## config.mk

```make
export PLATFORM = asap7
export DESIGN_NAME = uart_ctl_rx
export DESIGN_NICKNAME = d
export VERILOG_FILES = /design/src/rtl/uart_ctl_rx.sv
export SDC_FILE = /design/constraint.sdc
export NUM_CORES = 1
export LEC_CHECK = 0
export BUFFER_PORTS_ARGS = -buffer_cell BUFx2_ASAP7_75t_R
export CAP_MARGIN = 20
export CORE_MARGIN = 2
export CORE_UTILIZATION = 54
export CORNER = BC
export DETAILED_ROUTE_END_ITERATION = 10
export HOLD_SLACK_MARGIN = 8.0
export PLACE_DENSITY_LB_ADDON = 0.25
export SYNTH_ARGS = -nofsm -noshare
export SYNTH_HDL_FRONTEND = slang
export SYNTH_SLANG_ARGS = --single-unit
```

## constraint.sdc

```tcl
# times in ps, capacitances in fF
create_clock -name clk_4M -period 200 [get_ports clk_4M]
set_clock_uncertainty 10 [all_clocks]
set_input_delay 10 -clock clk_4M [delete_from_list [all_inputs] [get_ports clk_4M]]
set_output_delay 10 -clock clk_4M [all_outputs]
set_load 0.5 [all_outputs]
```

## src/rtl/uart_ctl_rx.sv

```systemverilog
// uart_ctl_rx: UART 8N1 receiver and command decoder for the picture-frame
// controller. Decoded next/previous-picture bytes are presented on a
// four-phase valid/ready handshake. Single clock domain (clk_4M).
//
// Ports:
//   clk_4M        in   system clock
//   rst_n         in   synchronous active-low reset
//   uart_rx       in   asynchronous serial input, idle high
//   ctl_incr      out  next-picture command (qualified by ctl_valid)
//   ctl_decr      out  previous-picture command (qualified by ctl_valid)
//   ctl_valid     out  command pending
//   ctl_ready     in   acknowledge from the frame controller
//   rx_frame_err  out  one-cycle pulse: stop bit sampled low
//   rx_overrun    out  one-cycle pulse: decoded command dropped, handshake busy
module uart_ctl_rx #(
  parameter int CLKS_PER_BIT = 417,
  parameter int HALF_BIT     = CLKS_PER_BIT / 2
) (
  input  logic clk_4M,
  input  logic rst_n,
  input  logic uart_rx,
  output logic ctl_incr,
  output logic ctl_decr,
  output logic ctl_valid,
  input  logic ctl_ready,
  output logic rx_frame_err,
  output logic rx_overrun
);

  localparam int CW = $clog2(CLKS_PER_BIT);
  localparam logic [CW-1:0] LAST_C = CW'(CLKS_PER_BIT - 1);
  localparam logic [CW-1:0] HALF_C = CW'(HALF_BIT - 1);
  localparam logic [CW-1:0] ZERO_C = CW'(0);
  localparam logic [CW-1:0] ONE_C  = CW'(1);

  typedef enum logic [2:0] {
    RX_IDLE  = 3'd0,
    RX_START = 3'd1,
    RX_DATA  = 3'd2,
    RX_STOP  = 3'd3,
    RX_BREAK = 3'd4
  } rx_state_t;

  typedef enum logic [1:0] {
    H_IDLE     = 2'd0,
    H_VALID    = 2'd1,
    H_WAIT_LOW = 2'd2
  } hs_state_t;

  // Byte decode: returns {incr, decr}; unknown bytes give 2'b00.
  function automatic logic [1:0] decode_byte(input logic [7:0] b);
    logic [1:0] r;
    case (b)
      8'h2B, 8'h6E: r = 2'b10;
      8'h2D, 8'h70: r = 2'b01;
      default:      r = 2'b00;
    endcase
    return r;
  endfunction

  logic            rx_meta_r, rxs_r;
  rx_state_t       rx_state_r, rx_state_s;
  logic [CW-1:0]   clk_cnt_r, clk_cnt_s;
  logic [2:0]      bit_cnt_r, bit_cnt_s;
  logic [7:0]      shift_r, shift_s;
  logic            byte_good_s, frame_err_s;
  logic [1:0]      cmd_s;
  logic            cmd_any_s;
  hs_state_t       hs_state_r, hs_state_s;
  logic            valid_r, valid_s, incr_r, incr_s, decr_r, decr_s;
  logic            ferr_r, ovr_r, ovr_s;

  // RX bit-level FSM: next state, counters and shift register.
  always_comb begin
    rx_state_s  = rx_state_r;
    clk_cnt_s   = clk_cnt_r;
    bit_cnt_s   = bit_cnt_r;
    shift_s     = shift_r;
    byte_good_s = 1'b0;
    frame_err_s = 1'b0;
    case (rx_state_r)
      RX_IDLE: begin
        clk_cnt_s = ZERO_C;
        if (!rxs_r) rx_state_s = RX_START;
        else        rx_state_s = RX_IDLE;
      end
      RX_START: begin
        if (clk_cnt_r == HALF_C) begin
          // Mid start bit: a high line means the falling edge was a glitch.
          clk_cnt_s = ZERO_C;
          bit_cnt_s = 3'd0;
          if (rxs_r) rx_state_s = RX_IDLE;
          else       rx_state_s = RX_DATA;
        end else begin
          clk_cnt_s = clk_cnt_r + ONE_C;
        end
      end
      RX_DATA: begin
        if (clk_cnt_r == LAST_C) begin
          clk_cnt_s = ZERO_C;
          shift_s   = {rxs_r, shift_r[7:1]};
          bit_cnt_s = bit_cnt_r + 3'd1;
          if (bit_cnt_r == 3'd7) rx_state_s = RX_STOP;
          else                   rx_state_s = RX_DATA;
        end else begin
          clk_cnt_s = clk_cnt_r + ONE_C;
        end
      end
      RX_STOP: begin
        if (clk_cnt_r == LAST_C) begin
          clk_cnt_s = ZERO_C;
          if (rxs_r) begin
            byte_good_s = 1'b1;
            rx_state_s  = RX_IDLE;
          end else begin
            frame_err_s = 1'b1;
            rx_state_s  = RX_BREAK;
          end
        end else begin
          clk_cnt_s = clk_cnt_r + ONE_C;
        end
      end
      RX_BREAK: begin
        // Wait out a held-low line so it reports only one framing error.
        clk_cnt_s = ZERO_C;
        if (rxs_r) rx_state_s = RX_IDLE;
        else       rx_state_s = RX_BREAK;
      end
      default: begin
        rx_state_s = RX_IDLE;
        clk_cnt_s  = ZERO_C;
      end
    endcase
  end

  assign cmd_s     = byte_good_s ? decode_byte(shift_r) : 2'b00;
  assign cmd_any_s = |cmd_s;

  // Handshake FSM: presents a command, waits for ack, then ready low.
  always_comb begin
    hs_state_s = hs_state_r;
    valid_s    = valid_r;
    incr_s     = incr_r;
    decr_s     = decr_r;
    ovr_s      = 1'b0;
    case (hs_state_r)
      H_IDLE: begin
        if (cmd_any_s) begin
          valid_s    = 1'b1;
          incr_s     = cmd_s[1];
          decr_s     = cmd_s[0];
          hs_state_s = H_VALID;
        end else begin
          hs_state_s = H_IDLE;
        end
      end
      H_VALID: begin
        // A command arriving together with the ack is still an overrun.
        ovr_s = cmd_any_s;
        if (ctl_ready) begin
          valid_s    = 1'b0;
          incr_s     = 1'b0;
          decr_s     = 1'b0;
          hs_state_s = H_WAIT_LOW;
        end else begin
          hs_state_s = H_VALID;
        end
      end
      H_WAIT_LOW: begin
        ovr_s = cmd_any_s;
        if (!ctl_ready) hs_state_s = H_IDLE;
        else            hs_state_s = H_WAIT_LOW;
      end
      default: begin
        hs_state_s = H_IDLE;
        valid_s    = 1'b0;
        incr_s     = 1'b0;
        decr_s     = 1'b0;
      end
    endcase
  end

  // State, synchroniser and registered outputs.
  always_ff @(posedge clk_4M) begin
    if (!rst_n) begin
      rx_meta_r  <= 1'b1;
      rxs_r      <= 1'b1;
      rx_state_r <= RX_IDLE;
      clk_cnt_r  <= ZERO_C;
      bit_cnt_r  <= 3'd0;
      shift_r    <= 8'h00;
      hs_state_r <= H_IDLE;
      valid_r    <= 1'b0;
      incr_r     <= 1'b0;
      decr_r     <= 1'b0;
      ferr_r     <= 1'b0;
      ovr_r      <= 1'b0;
    end else begin
      rx_meta_r  <= uart_rx;
      rxs_r      <= rx_meta_r;
      rx_state_r <= rx_state_s;
      clk_cnt_r  <= clk_cnt_s;
      bit_cnt_r  <= bit_cnt_s;
      shift_r    <= shift_s;
      hs_state_r <= hs_state_s;
      valid_r    <= valid_s;
      incr_r     <= incr_s;
      decr_r     <= decr_s;
      ferr_r     <= frame_err_s;
      ovr_r      <= ovr_s;
    end
  end

  assign ctl_valid    = valid_r;
  assign ctl_incr     = incr_r;
  assign ctl_decr     = decr_r;
  assign rx_frame_err = ferr_r;
  assign rx_overrun   = ovr_r;

endmodule
```

-- After elaboration in Yosys (flattened, before gate mapping)
Cells that the tools add are included.
- register bits after elaboration: 32
- bits in latches: 0
- RAM bits: 0
- memory bits (read-only): 0
- input port bits: 4
- output and inout bits: 5
- memories: 0
- $add $sub $neg: 2
- multiply operators: 0
- divide/modulo/power cells: 0
- magnitude comparators: 0
- equality and inequality tests: 18
- shifts and indexed selects: 0
- mux-type cells: 31
- bitwise logic cells: 1
- reduce and logical (&&, ||, !) cells: 14
- operators by type and width (kind ; number):
    $mux 3 ; 6
    $mux 9 ; 2
    $pmux 9 s2 ; 1
    $eq 8x6->1 const B ; 2
    $eq 8x7->1 const B ; 2
    $pmux 3 s5 ; 1
    $reduce_and 3->1 ; 4
    $mux 1 ; 11
    $ne 2x2->1 const B ; 5
    $reduce_or 2->1 ; 5
    $add 9x1->9 const B ; 1
    $eq 9x8->1 const B ; 1
    $eq 9x9->1 const B ; 1
    $pmux 1 s3 ; 3
    $mux 2 ; 4
    $eq 3x2->1 const B ; 2
    $eq 3x3->1 const B ; 2
    $pmux 2 s3 ; 1
    $pmux 3 s2 ; 1
    $pmux 2 s2 ; 1
    $reduce_and 2->1 ; 2
    $add 3x1->3 const B ; 1
    $eq 3x1->1 const B ; 1
    $logic_not 3->1 ; 1
    other kinds (5) ; 5

-- Logic depth before layout (Yosys ltp)
Gate-level depths: netlist of run 1.
- word-level depth: 7
- gate-level depth with buffers: 6

-- Worst setup path after synthesis of run 1
No wires, ideal clock.
- path kind: reg-to-reg
- start: register clk_cnt_r[0]
- end: register clk_cnt_r[8]
- setup time: 14.9 ps
- arrival time: 178.2 ps
- setup slack: -3.0 ps
- cell stages (with the launch flop): 7
- cells stage by stage: DFFHQNx1 BUFx6f OR4x2 OR4x1 OR2x2 XOR2x2 AND2x4
- word-level cells in the longest chain between the ends: 3
- elaborated cells on any way between the ends: 6
- those cells by class: 1 x add/sub; 2 x eq/ne; 3 x mux
- RTL lines (item ; RTL line ; text):
    from (decl) ; 63 ; logic [CW-1:0] clk_cnt_r, clk_cnt_s;
    from (signal assigned) ; 202 ; clk_cnt_r <= clk_cnt_s;
    $add 9x1->9, or another cell as far along ; 95, 106, 120 ;
    $mux 9 (on tied branches) ; 88, 99, 110 ;
    $pmux 9 s2 (*) ; 81 ; case (rx_state_r)
Mark *: on every way between the ends. The rest lies on a longest branch, timed or not.
A chain may end at the register's enable or synchronous reset.

-- Worst setup path in the final report of run 1
- start: register clk_cnt_r[1]
- end: register clk_cnt_r[8]
Same word-level chain as after synthesis.

==> summary.md, run 1 <==
| Metric | Value |
|---|---|
| Outcome | `complete, no violations` |
| Via count | `1512` |
| Crit path depth | `5` |
| Drt total wl | `between 300 and 400 um` |
| Worst setup path startpoint | `clk_cnt_r[1]$_SDFF_PN0_` |
| Core ar. | `~37 sq um` |
| Final Core Density | `0.675` |
| TritonCTS Buffers | `5` |
| M2 Routed Length | `154 um` |
| Die area | `approximately 110 sq um` |
| Die width | `10.3 um` |
| Commonest non-fill, non-tap cell in the layout | `DFFHQNx1` |
| Worst Hold Class | `input port to flip-flop` |
| DP HPWL | `approximately 260 um` |
| Crit Path Max Fanout | `5` |
| Gr ovfl total | `0` |
| Peak Freq | `5.10 GHz` |
| Port Buffers | `8` |
| VDD IR max | `5090 uV` |
| Buf+Inv Stages, Crit Path | `0` |
| Share of layout cells above drive strength 1 | `0.382` |
| GP Congestion | `0.522` |
| Setup TNS | `0 ps` |
| Io pins | `9` |
| Die Ht | `10.3 um` |
| R2r setup slk | `4 ps` |
| CP Capture Point | `clk_cnt_r[8]$_SDFF_PN0_` |
| Most area-hungry cell type in the Yosys netlist | `DFFHQNx1` |
| Post-route minimum period | `196 ps` |
| M3 wire length | `about 180 um` |
| Fin nets | `194` |
| Fin. Hold Viols | `0` |
| N_diodes | `0` |
| CTS tree | `built` |
| Standard-cell rows | `22` |
| Max Used Layer | `M5` |
| Critical path's slowest cell | `DFFHQNx1` |
| Most frequent cells in the layout | `DFFHQNx1, BUFx2, INVx1, AND3x1, NAND2x1` |
| R2R Path End | `clk_cnt_r[8]$_SDFF_PN0_` |
| Worst EP arrival | `217 ps` |
| Tcrit/Tclk final | `0.980` |
| H-tree levels | `2` |
| DRC violations left | `0` |
| Worst r2r src | `clk_cnt_r[1]$_SDFF_PN0_` |
| Drt pass-1 iters | `2` |
| Initial Util | `0.579` |
| Crit end category | `flip-flop` |
| Post_cts resized | `0` |
| Top cell type's share of synthesized area | `0.437` |
| Relative slew slack | `0.808` |
| Post-route ant nets | `0` |
| Longest Clk Path Bufs | `2` |
| Post-layout power | `435 uW` |
| Synth area leaders | `DFFHQNx1, AND3x1, OA211x2` |
| Slowest stage delay, CP | `around 51 ps` |
| Clk slew on worst S/H paths | `about 23 ps` |
| Worst path required time | `~220 ps` |
| Filler Cell Count | `172` |
| Pleak | `16.3 nW` |
| Initial DRC count | `29` |
| TritonCTS Sinks | `32` |
| Vias per cell | `6.43` |
| Seq/Total Area, Yosys | `0.437` |
| #FFs+latches synth | `32` |
| Reg2reg path depth | `5` |
| Area of the mapped netlist | `21.3 sq um` |
| Total global-route track usage | `0.0433` |
| Kind of critical path | `flip-flop to flip-flop` |
| Yosys cell types | `28` |
| Finish-stage setup viols | `0` |
| Later-pin clock latency in the skew report | `37 ps` |
| Fin worst setup slack | `3.90 ps` |
| Pre-CTS setup slack | `3.57 ps` |
| M4 WL | `30 um` |
| First-pass GRT wire length | `between 600 and 700 um` |
| PD cells | `~17000 mW/mm^2` |
| Slew @ Worst Pin | `61.5 ps` |
| Min Hold Slack | `8.03 ps` |
| Mapped Avg Cell Area | `0.133 sq um` |
| Final Max Tran Viols | `0` |
| RSZ-0062 raised after global routing | `no` |
| Startpoint types | `flip-flop` |
| MaxCap Viol Count | `0` |
| Hold path depth | `3` |
| Clock root buffer | `BUFx2` |
| Synth Instances | `161` |
| Worst-path cell chain | `OR4x2, OR4x1, OR2x2, XOR2x2, AND2x4` |
| Routed wire per std cell | `between 1.5 and 2 um` |
| Critical path's top delay family | `simple AND/OR/NAND/NOR gates` |
| Vias in the first global route | `1417` |
| Post-Syn Nets | `165` |
| Pin count of the biggest net entering global routing | `26` |
| YS warnings | `1` |
| Area Growth Syn to Fin | `16.7%` |
## routing by layer
layer  track usage  up-vias
M4          0.0189        6
M6               0        0
M3          0.0838       66
M5          0.0103        0
M1               -      624
M2          0.0968      816
M7               0        -
## worst min path at each step
stage	from	end	slack (ps)
finish	rst_n	ctl_valid$_SDFFE_PN0P_	8
global route	rst_n	ctl_valid$_SDFFE_PN0P_	9
CTS	rst_n	ctl_valid$_SDFFE_PN0P_	8
detailed placement	uart_rx	rx_meta_r$_SDFF_PN1_	12
global placement	uart_rx	rx_meta_r$_SDFF_PN1_	11
floorplan	uart_rx	rx_meta_r$_SDFF_PN1_	-0.9
## cell families (layout without fill, tap and decap cells)
kind of cell    Yosys count  after routing  synth area share
compound gates           33             33             0.175
xor+xnor                  4              4            0.0301
buf+inv                  27             57            0.0704
flops                    32             32             0.437
simple gates             65             65             0.288
## metrics by stage
step / std cells / cell area [sq um]
final: 235 / 24.9
after CTS: 234 / 24.8
after global routing: 235 / 24.9
after detailed placement: 216 / 23.4
after floorplan: 161 / 21.3
after global placement: 216 / 23.4
## power by group
group	internal (mW)	total (mW)	leakage (nW)	switching (mW)
clock	0.0602	0.145	0.440	0.0844
sequential	0.246	0.250	5.22	0.00430
combinational	0.0201	0.0403	10.6	0.0202
## worst min-delay path: cells and delay by family
kind | cells | cell delay, ps
compound gates | 1 | 20
buf+inv | 2 | 38
## Yosys cell counts (all sizes together)
cell    instances
AOI211          1
OA21            8
AO21            3
OR2             1
AOI21           1
OR5             1
DFFHQN         32
INV            22
OR4             4
OA22            1
NAND2          15
AND4            8
AND5            3
AND3           18
AND2            9
AO32            3
NOR2            3
OR3             2
BUF             5
OA211          13
NAND3           1
OAI21           3
XOR2            4
## final cells by class
| type | instances | area (sq um) | share of cell area |
|---|---|---|---|
| multi-input combinational | 102 | 10.5 | 0.422 |
| tap | 44 | 1.28 | 0.0515 |
| inverter | 22 | 0.962 | 0.0386 |
| sequential | 32 | 9.33 | 0.374 |
| clock buffer | 7 | 0.598 | 0.0240 |
| timing repair buffer | 27 | 2.16 | 0.0866 |
| clock inverter | 1 | 0.0729 | 0.00293 |
## repair_timing
action,in CTS,in global routing
endpoints found under the setup margin,0,2
hold buffers,10,0
setup buffers,0,1
endpoints found under the hold margin,10,0
## sequential cells by signal, summed over array words and instances, names as in the netlist
| signal | flops |
|---|---|
| bit_cnt_r | 3 |
| ctl_incr | 1 |
| clk_cnt_r | 9 |
| hs_state_r | 2 |
| rx_meta_r | 1 |
| rxs_r | 1 |
| rx_state_r | 3 |
| ctl_valid | 1 |
| ctl_decr | 1 |
| shift_r | 8 |
| rx_overrun | 1 |
| rx_frame_err | 1 |
(Power assumes the default switching activity.)
==> run 2, diff against run 1 <==
- ABC_AREA: default -> 1
==> run 2 against run 1 <==
Net effect:
- clock-buffer cell count stayed put
- highest routed layer unchanged
- die area is 8.7% higher
- area after synthesis is 14% higher
- first-iteration DRC count is 24% higher
- combinational power is 22% higher
- largest power group unchanged
- non-clock buffer count is 4 lower
- total power is 5.9% higher
- worst hold slack better by 2.1 ps
- critical path type unchanged
- via count is 5.1% higher
- final cell count is 14% higher
- routed wire length is 2.2% higher
==> summary.md, run 2 <==
| Metric | Value |
|---|---|
| Critical path's top delay family | `simple AND/OR/NAND/NOR gates` |
| Synth Instances | `192 (+19%)` |
| Post_cts resized | `0 (unchanged)` |
| Final Max Tran Viols | `0 (unchanged)` |
| Peak Freq | `5.30 GHz (+4.0%)` |
| Post-route ant nets | `0 (unchanged)` |
| Synth area leaders | `DFFHQNx1, OA21x2, AND2x2` |
| Worst setup path startpoint | `clk_cnt_r[0]$_SDFF_PN0_` |
| Share of layout cells above drive strength 1 | `0.389 (+0.00694)` |
| Slowest stage delay, CP | `50 ps (about the same)` |
| Most frequent cells in the layout | `DFFHQNx1, INVx1, BUFx2, AND2x2, OA21x2` |
| Outcome | `complete, no violations` |
| Slew @ Worst Pin | `50.1 ps (-11.4 ps)` |
| Worst Hold Class | `input port to flip-flop` |
| Design area | `28.1 sq um (+13%)` |
| VDD IR max | `3890 uV (-24%)` |
| Commonest non-fill, non-tap cell in the layout | `DFFHQNx1` |
| Crit end category | `flip-flop` |
| Min Hold Slack | `10.1 ps (+2.06 ps)` |
| Yosys cell types | `29 (+3.6%)` |
| Mapped Avg Cell Area | `0.127 sq um (-4.1%)` |
| Placed cell area | `26.5 sq um (+13%)` |
| Top reg by flops | `clk_cnt_r` |
| Total global-route track usage | `0.0432 (-0.000101)` |
| MaxCap Viol Count | `0 (unchanged)` |
| Startpoint types | `flip-flop` |
| Most area-hungry cell type in the Yosys netlist | `DFFHQNx1` |
| PD cells | `16400 mW/mm^2 (-6.0%)` |
| DP HPWL | `279 um (+7.6%)` |
| Fin nets | `224 (+15%)` |
| Max reg flops | `9 (unchanged)` |
| Biggest regs | `clk_cnt_r: 9 flops, shift_r: 8 flops` |
| TritonCTS Sinks | `32 (unchanged)` |
| Post-Syn Nets | `196 (+19%)` |
| Pleak | `18.1 nW (+11%)` |
| Routed wire per std cell | `1.40 um (-11%)` |
| Filler-free cell count of the finished design | `269 (+14%)` |
| Initial DRC count | `36 (+24%)` |
| Crit-path most repeated cell | `NAND2x1` |
| Filler Cell Count | `241 (+40%)` |
| Gr ovfl total | `0 (unchanged)` |
| Vias in the first global route | `1562 (+10%)` |
| Crit Path Max Fanout | `9 (+4)` |
| Worst-path cell chain | `NOR2x2, AND3x4, NAND2x1, NAND2x1, AOI21x1, AND3x1` |
| Core ar. | `43.0 sq um (+17%)` |
| Fin worst setup slack | `11.4 ps (+7.54 ps)` |
| Ys flop type | `DFFHQNx1` |
| Longest Clk Path Bufs | `2 (unchanged)` |
| Critical path's slowest cell | `DFFHQNx1` |
| Worst min-delay path startpoint | `uart_rx` |
| Later-pin clock latency in the skew report | `38 ps (about the same)` |
| Worst EP arrival | `207 ps (-9 ps)` |
| GP Congestion | `0.531 (+1.7%)` |
| Port Buffers | `8 (unchanged)` |
| H-tree levels | `2 (unchanged)` |
| Standard-cell rows | `24 (+9.1%)` |
| Tcrit/Tclk final | `0.943 (-0.0377)` |
| Setup TNS | `0 ps (unchanged)` |
| Drt pass-1 iters | `2 (unchanged)` |
| DRC violations left | `0 (unchanged)` |
| Clock root buffer | `BUFx2` |
| Top cell type's share of synthesized area | `0.382 (-0.0551)` |
| Count leader, synth | `DFFHQNx1` |
| Worst r2r src | `clk_cnt_r[0]$_SDFF_PN0_` |
| Buf+Inv Stages, Crit Path | `0 (unchanged)` |
| Placed Cells | `250 (+16%)` |
| Io pins | `9 (unchanged)` |
| Post-synth top cells | `DFFHQNx1, INVx1, AND2x2, OA21x2, NAND2x1` |
| Kind of critical path | `flip-flop to flip-flop` |
| #FFs+latches synth | `32 (unchanged)` |
| Clk slew on worst S/H paths | `24 ps (about the same)` |
| Fin. Hold Viols | `0 (unchanged)` |
| TritonCTS Buffers | `5 (unchanged)` |
| First-pass GRT wire length | `642 um (+2.7%)` |
| Post-CTS setup buffer count | `0 (unchanged)` |
| N_diodes | `0 (unchanged)` |
| Finish-stage setup viols | `0 (unchanged)` |
| Initial Util | `0.567 (-0.0112)` |
| Area of the mapped netlist | `24.4 sq um (+14%)` |
| Ys async rst share | `0 (unchanged)` |
| Drt total wl | `376 um (+2.2%)` |
| Via count | `1589 (+5.1%)` |
| Die width | `10.7 um (+4.2%)` |
| Final Core Density | `0.652 (-0.0231)` |
| Post-route minimum period | `189 ps (-7.54 ps)` |
| Post-layout power | `461 uW (+5.9%)` |
| Relative slew slack | `0.843 (+0.0355)` |
| Pin count of the biggest net entering global routing | `15 (-42%)` |
| Die area | `115 sq um (+8.7%)` |
| YS warnings | `1 (unchanged)` |
| Seq/Total Area, Yosys | `0.382 (-0.0551)` |
| CTS tree | `built` |
| Worst path required time | `219 ps (-2 ps)` |
| Pre-CTS setup slack | `10.3 ps (+6.77 ps)` |
| Vias per cell | `5.91 (-8.2%)` |
| RSZ-0062 raised after global routing | `no` |
| Die Ht | `10.7 um (+4.2%)` |
| Area Growth Syn to Fin | `15.0%` |
## run 2: cell types whose count changed in the layout (fill, tap and decap cells not counted), sizes merged, moves of 6 or more
| cell | delta |
|---|---|
| OA211 | -11 |
| AND3 | -8 |
| OA21 | +7 |
| AND4 | -6 |
| AND2 | +8 |
| INV | +13 |
| NOR2 | +14 |
| AOI21 | +10 |
## run 2: path summary, 6_finish.rpt
check | to | slack [ps] | depth (start not counted)
max | clk_cnt_r[6]$_SDFF_PN0_ | 11 | 6
min | rx_meta_r$_SDFF_PN1_ | 10 | 5
max reg2reg | clk_cnt_r[6]$_SDFF_PN0_ | 11 | 6
min reg2reg | shift_r[7]$_SDFFE_PN0P_ | 30 | 1
## run 2: worst register-to-register path: cells and delay by family (launching register included)
kind,cells,stage delay [ps]
AO/OA/AOI/OAI,1,28
flip-flops,1,50
AND/OR/NAND/NOR,5,93
## run 2: timing repair
item,4_1_cts,5_1_grt
endpoints found under the setup margin,0,0
endpoints found under the hold margin,16,0
hold buffers,11,0
## run 2: power by group
group | switching [mW] | leakage [nW] | total [mW] | internal (mW)
Combinational | 0.0272 | 12.4 | 0.0491 | 0.0219
Clock | 0.0853 | 0.538 | 0.162 | 0.0762
Sequential | 0.00432 | 5.22 | 0.250 | 0.246
Total | 0.117 | 18.1 | 0.461 | 0.344
## run 2: cell type report
class,count,area (sq um),area share
Timing Repair Buffer,23,1.74,0.0618
Sequential cell,32,9.33,0.332
Inverter,35,1.66,0.0592
Clock buffer,7,0.671,0.0239
Multi-Input combinational cell,123,13.2,0.470
Clock inverter,1,0.0729,0.00260
Tap cell,48,1.40,0.0498
## run 2: cells by family after synthesis
| logic type | count (synthesis) | synth area share |
|---|---|---|
| buf+inv | 37 | 0.0770 |
| simple gates | 75 | 0.321 |
| flops | 32 | 0.382 |
| xor+xnor | 5 | 0.0328 |
| compound gates | 43 | 0.187 |
## run 2: metal layers
metal	GRT usage	part of all wire	routed length [um]	vias up
M3	0.0928	0.52	196	55
M4	0.0161	0.053	20	10
M1	-	-	-	669
M2	0.0841	0.39	148	855
M6	0	0	0	0
M7	0	0	0	-
M5	0.0158	0.029	11	0
==> run 3, diff against run 2 <==
- CORE_UTILIZATION: 54 -> 56
- clock period: 200 -> 240 ps (I/O delays scaled with it)
==> run 3 against run 2 <==
Net effect:
- combinational power shrank 25%
- sequential share of layout area grew 0.47 points
- clock power shrank 25%
- final cell count shrank 1.9%
- first-iteration DRC count shrank 58%
- clock-buffer cell count is the same
- highest routed layer unchanged
- global-route usage shrank 0.25 points
==> summary.md, run 3 (synthesis gave the netlist of run 2 again) <==
| Metric | Value |
|---|---|
| Outcome | `complete, no violations` |
| Multi-input gate area | `13.2 sq um (unchanged)` |
| Top reg by flops | `clk_cnt_r` |
| CTS Hold Buffers Added | `10 (-1)` |
| Final Core Density | `0.682 (+0.0299)` |
| Startpoint types | `flip-flop` |
| Relative slew slack | `0.836 (-0.00749)` |
| Share of layout cells above drive strength 1 | `0.381 (-0.00841)` |
| Hold path depth | `5 (unchanged)` |
| Worst-path cell chain | `INVx1, NOR2x2, INVx2, NOR2x2, INVx4, AND3x1, OA21x2` |
| Vias in the first global route | `1488 (-4.7%)` |
| Reg2reg path depth | `7 (+1)` |
| Pleak | `17.7 nW (-2.6%)` |
| DP HPWL | `277 um (-0.90%)` |
| Port Buffers | `8 (unchanged)` |
| Slew @ Worst Pin | `52.5 ps (+2.40 ps)` |
| Area Growth Syn to Fin | `13.4%` |
| Reg area | `9.33 sq um (unchanged)` |
| Initial Util | `0.602 (+0.0345)` |
| Die area | `112 sq um (-2.2%)` |
| DRC violations left | `0 (unchanged)` |
| Final Max Tran Viols | `0 (unchanged)` |
| Max reg flops | `9 (unchanged)` |
| Critical path's slowest cell | `DFFHQNx1` |
| Crit path depth | `7 (+1)` |
| Crit Path Max Fanout | `14 (+5)` |
| Placed Cells | `245 (-2.0%)` |
| Hold endpoint | `rx_meta_r$_SDFF_PN1_` |
| Post_cts resized | `0 (unchanged)` |
| PD cells | `13300 mW/mm^2 (-19%)` |
| Most frequent cells in the layout | `DFFHQNx1, INVx1, BUFx2, AND2x2, OA21x2` |
| Filler Cell Count | `225 (-6.6%)` |
| Finish-stage setup viols | `0 (unchanged)` |
| Crit end category | `flip-flop` |
| Longest Clk Path Bufs | `2 (unchanged)` |
| First-pass GRT wire length | `598 um (-6.9%)` |
| H-tree levels | `2 (unchanged)` |
| M4 WL | `22 um (+10%)` |
| Crit-path most repeated cell | `NOR2x2` |
| Design area | `27.7 sq um (-1.4%)` |
| Critical path's top delay family | `simple AND/OR/NAND/NOR gates` |
| M3 wire length | `168 um (-14%)` |
| Placed cell area | `26.2 sq um (-1.2%)` |
| Post-CTS setup buffer count | `0 (unchanged)` |
| Later-pin clock latency in the skew report | `38 ps (about the same)` |
| Pin count of the biggest net entering global routing | `15 (unchanged)` |
| Via count | `1526 (-4.0%)` |
| CTS tree | `built` |
| Drt pass-1 iters | `4 (+2)` |
| MaxCap Viol Count | `0 (unchanged)` |
| TritonCTS Sinks | `32 (unchanged)` |
| Die Ht | `10.6 um (-1.1%)` |
| GP Congestion | `0.548 (+3.1%)` |
| Clk slew on worst S/H paths | `22 ps (-2 ps)` |
| Core ar. | `40.6 sq um (-5.7%)` |
| TritonCTS Buffers | `5 (unchanged)` |
| Post-route minimum period | `195 ps (+5.95 ps)` |
| Fin. Hold Viols | `0 (unchanged)` |
| M2 Routed Length | `144 um (-2.7%)` |
| N_diodes | `0 (unchanged)` |
| Total global-route track usage | `0.0407 (-0.00249)` |
| Worst r2r src | `rx_state_r[0]$_SDFFE_PN0P_` |
| Min Hold Slack | `12.5 ps (+2.40 ps)` |
| Worst EP arrival | `215 ps (+7 ps)` |
| Initial DRC count | `15 (-58%)` |
| Biggest regs | `clk_cnt_r: 9 flops, shift_r: 8 flops` |
| Commonest non-fill, non-tap cell in the layout | `DFFHQNx1` |
| Filler-free cell count of the finished design | `264 (-1.9%)` |
| Io pins | `9 (unchanged)` |
| Setup TNS | `0 ps (unchanged)` |
| Worst Hold Class | `input port to flip-flop` |
| Clock root buffer | `BUFx2` |
| Worst path required time | `260 ps (+41 ps)` |
| Gr ovfl total | `0 (unchanged)` |
| Peak Freq | `5.14 GHz (-3.1%)` |
| Tcrit/Tclk final | `0.810 (-0.132)` |
| RSZ-0062 raised after global routing | `no` |
| Routed wire per std cell | `1.31 um (-6.5%)` |
| R2R Path End | `bit_cnt_r[1]$_SDFFE_PN0P_` |
| Buf+Inv Stages, Crit Path | `3 (+3)` |
| VDD IR max | `4620 uV (+19%)` |
| Kind of critical path | `flip-flop to flip-flop` |
| Vias per cell | `5.78 (-2.1%)` |
| R2r setup slk | `45 ps (+34 ps)` |
| Drt total wl | `345 um (-8.2%)` |
| Standard-cell rows | `23 (-4.2%)` |
| Die width | `10.6 um (-1.1%)` |
| Post-route ant nets | `0 (unchanged)` |
| Max Used Layer | `M5` |
| Worst min-delay path startpoint | `uart_rx` |
| Slowest stage delay, CP | `50 ps (about the same)` |
| Fin nets | `221 (-1.3%)` |
run 3: per-stage QoR:
stage / power [mW] / worst slack, ps
after detailed placement: 0.251 / 44.9
after CTS: 0.368 / 46.3
after global placement: 0.250 / 48.6
final: 0.368 / 45.5
after floorplan: 0.246 / 55.8
after global routing: 0.378 / 38.8
run 3: worst min-delay path, stage by stage:
cell and delay [ps]:
BUFx2 10, BUFx2 12, BUFx2 12, OR2x2 15, BUFx2 13
run 3: report_power, final:
part,internal (mW),switching [mW]
sequential,0.205,0.00462
clock,0.0502,0.0715
combinational,0.0162,0.0207
run 3: how the worst max path moves through the flow:
stage	end	startpoint	slack (ps)
final	bit_cnt_r[1]$_SDFFE_PN0P_	rx_state_r[0]$_SDFFE_PN0P_	45
after global routing	clk_cnt_r[3]$_SDFF_PN0_	clk_cnt_r[0]$_SDFF_PN0_	39
after CTS	bit_cnt_r[1]$_SDFFE_PN0P_	rx_state_r[2]$_SDFFE_PN0P_	46
after detailed placement	bit_cnt_r[1]$_SDFFE_PN0P_	rx_state_r[2]$_SDFFE_PN0P_	45
after global placement	clk_cnt_r[6]$_SDFF_PN0_	rx_state_r[0]$_SDFFE_PN0P_	49
after floorplan	clk_cnt_r[7]$_SDFF_PN0_	clk_cnt_r[0]$_SDFF_PN0_	56
run 3: final cells by class:
class | count | share of cell area
Inverter | 35 | 0.0600
Tap cell | 46 | 0.0484
Clock buffer | 7 | 0.0216
Multi-Input combinational cell | 123 | 0.477
Timing Repair Buffer | 20 | 0.0532
Clock inverter | 1 | 0.00263
Sequential cell | 32 | 0.337
run 3: per-layer routing:
metal  GRT usage  vias up
M7             0        -
M5        0.0170        0
M3        0.0833       50
M1             -      663
M6             0        0
M2        0.0828      801
M4        0.0144       12
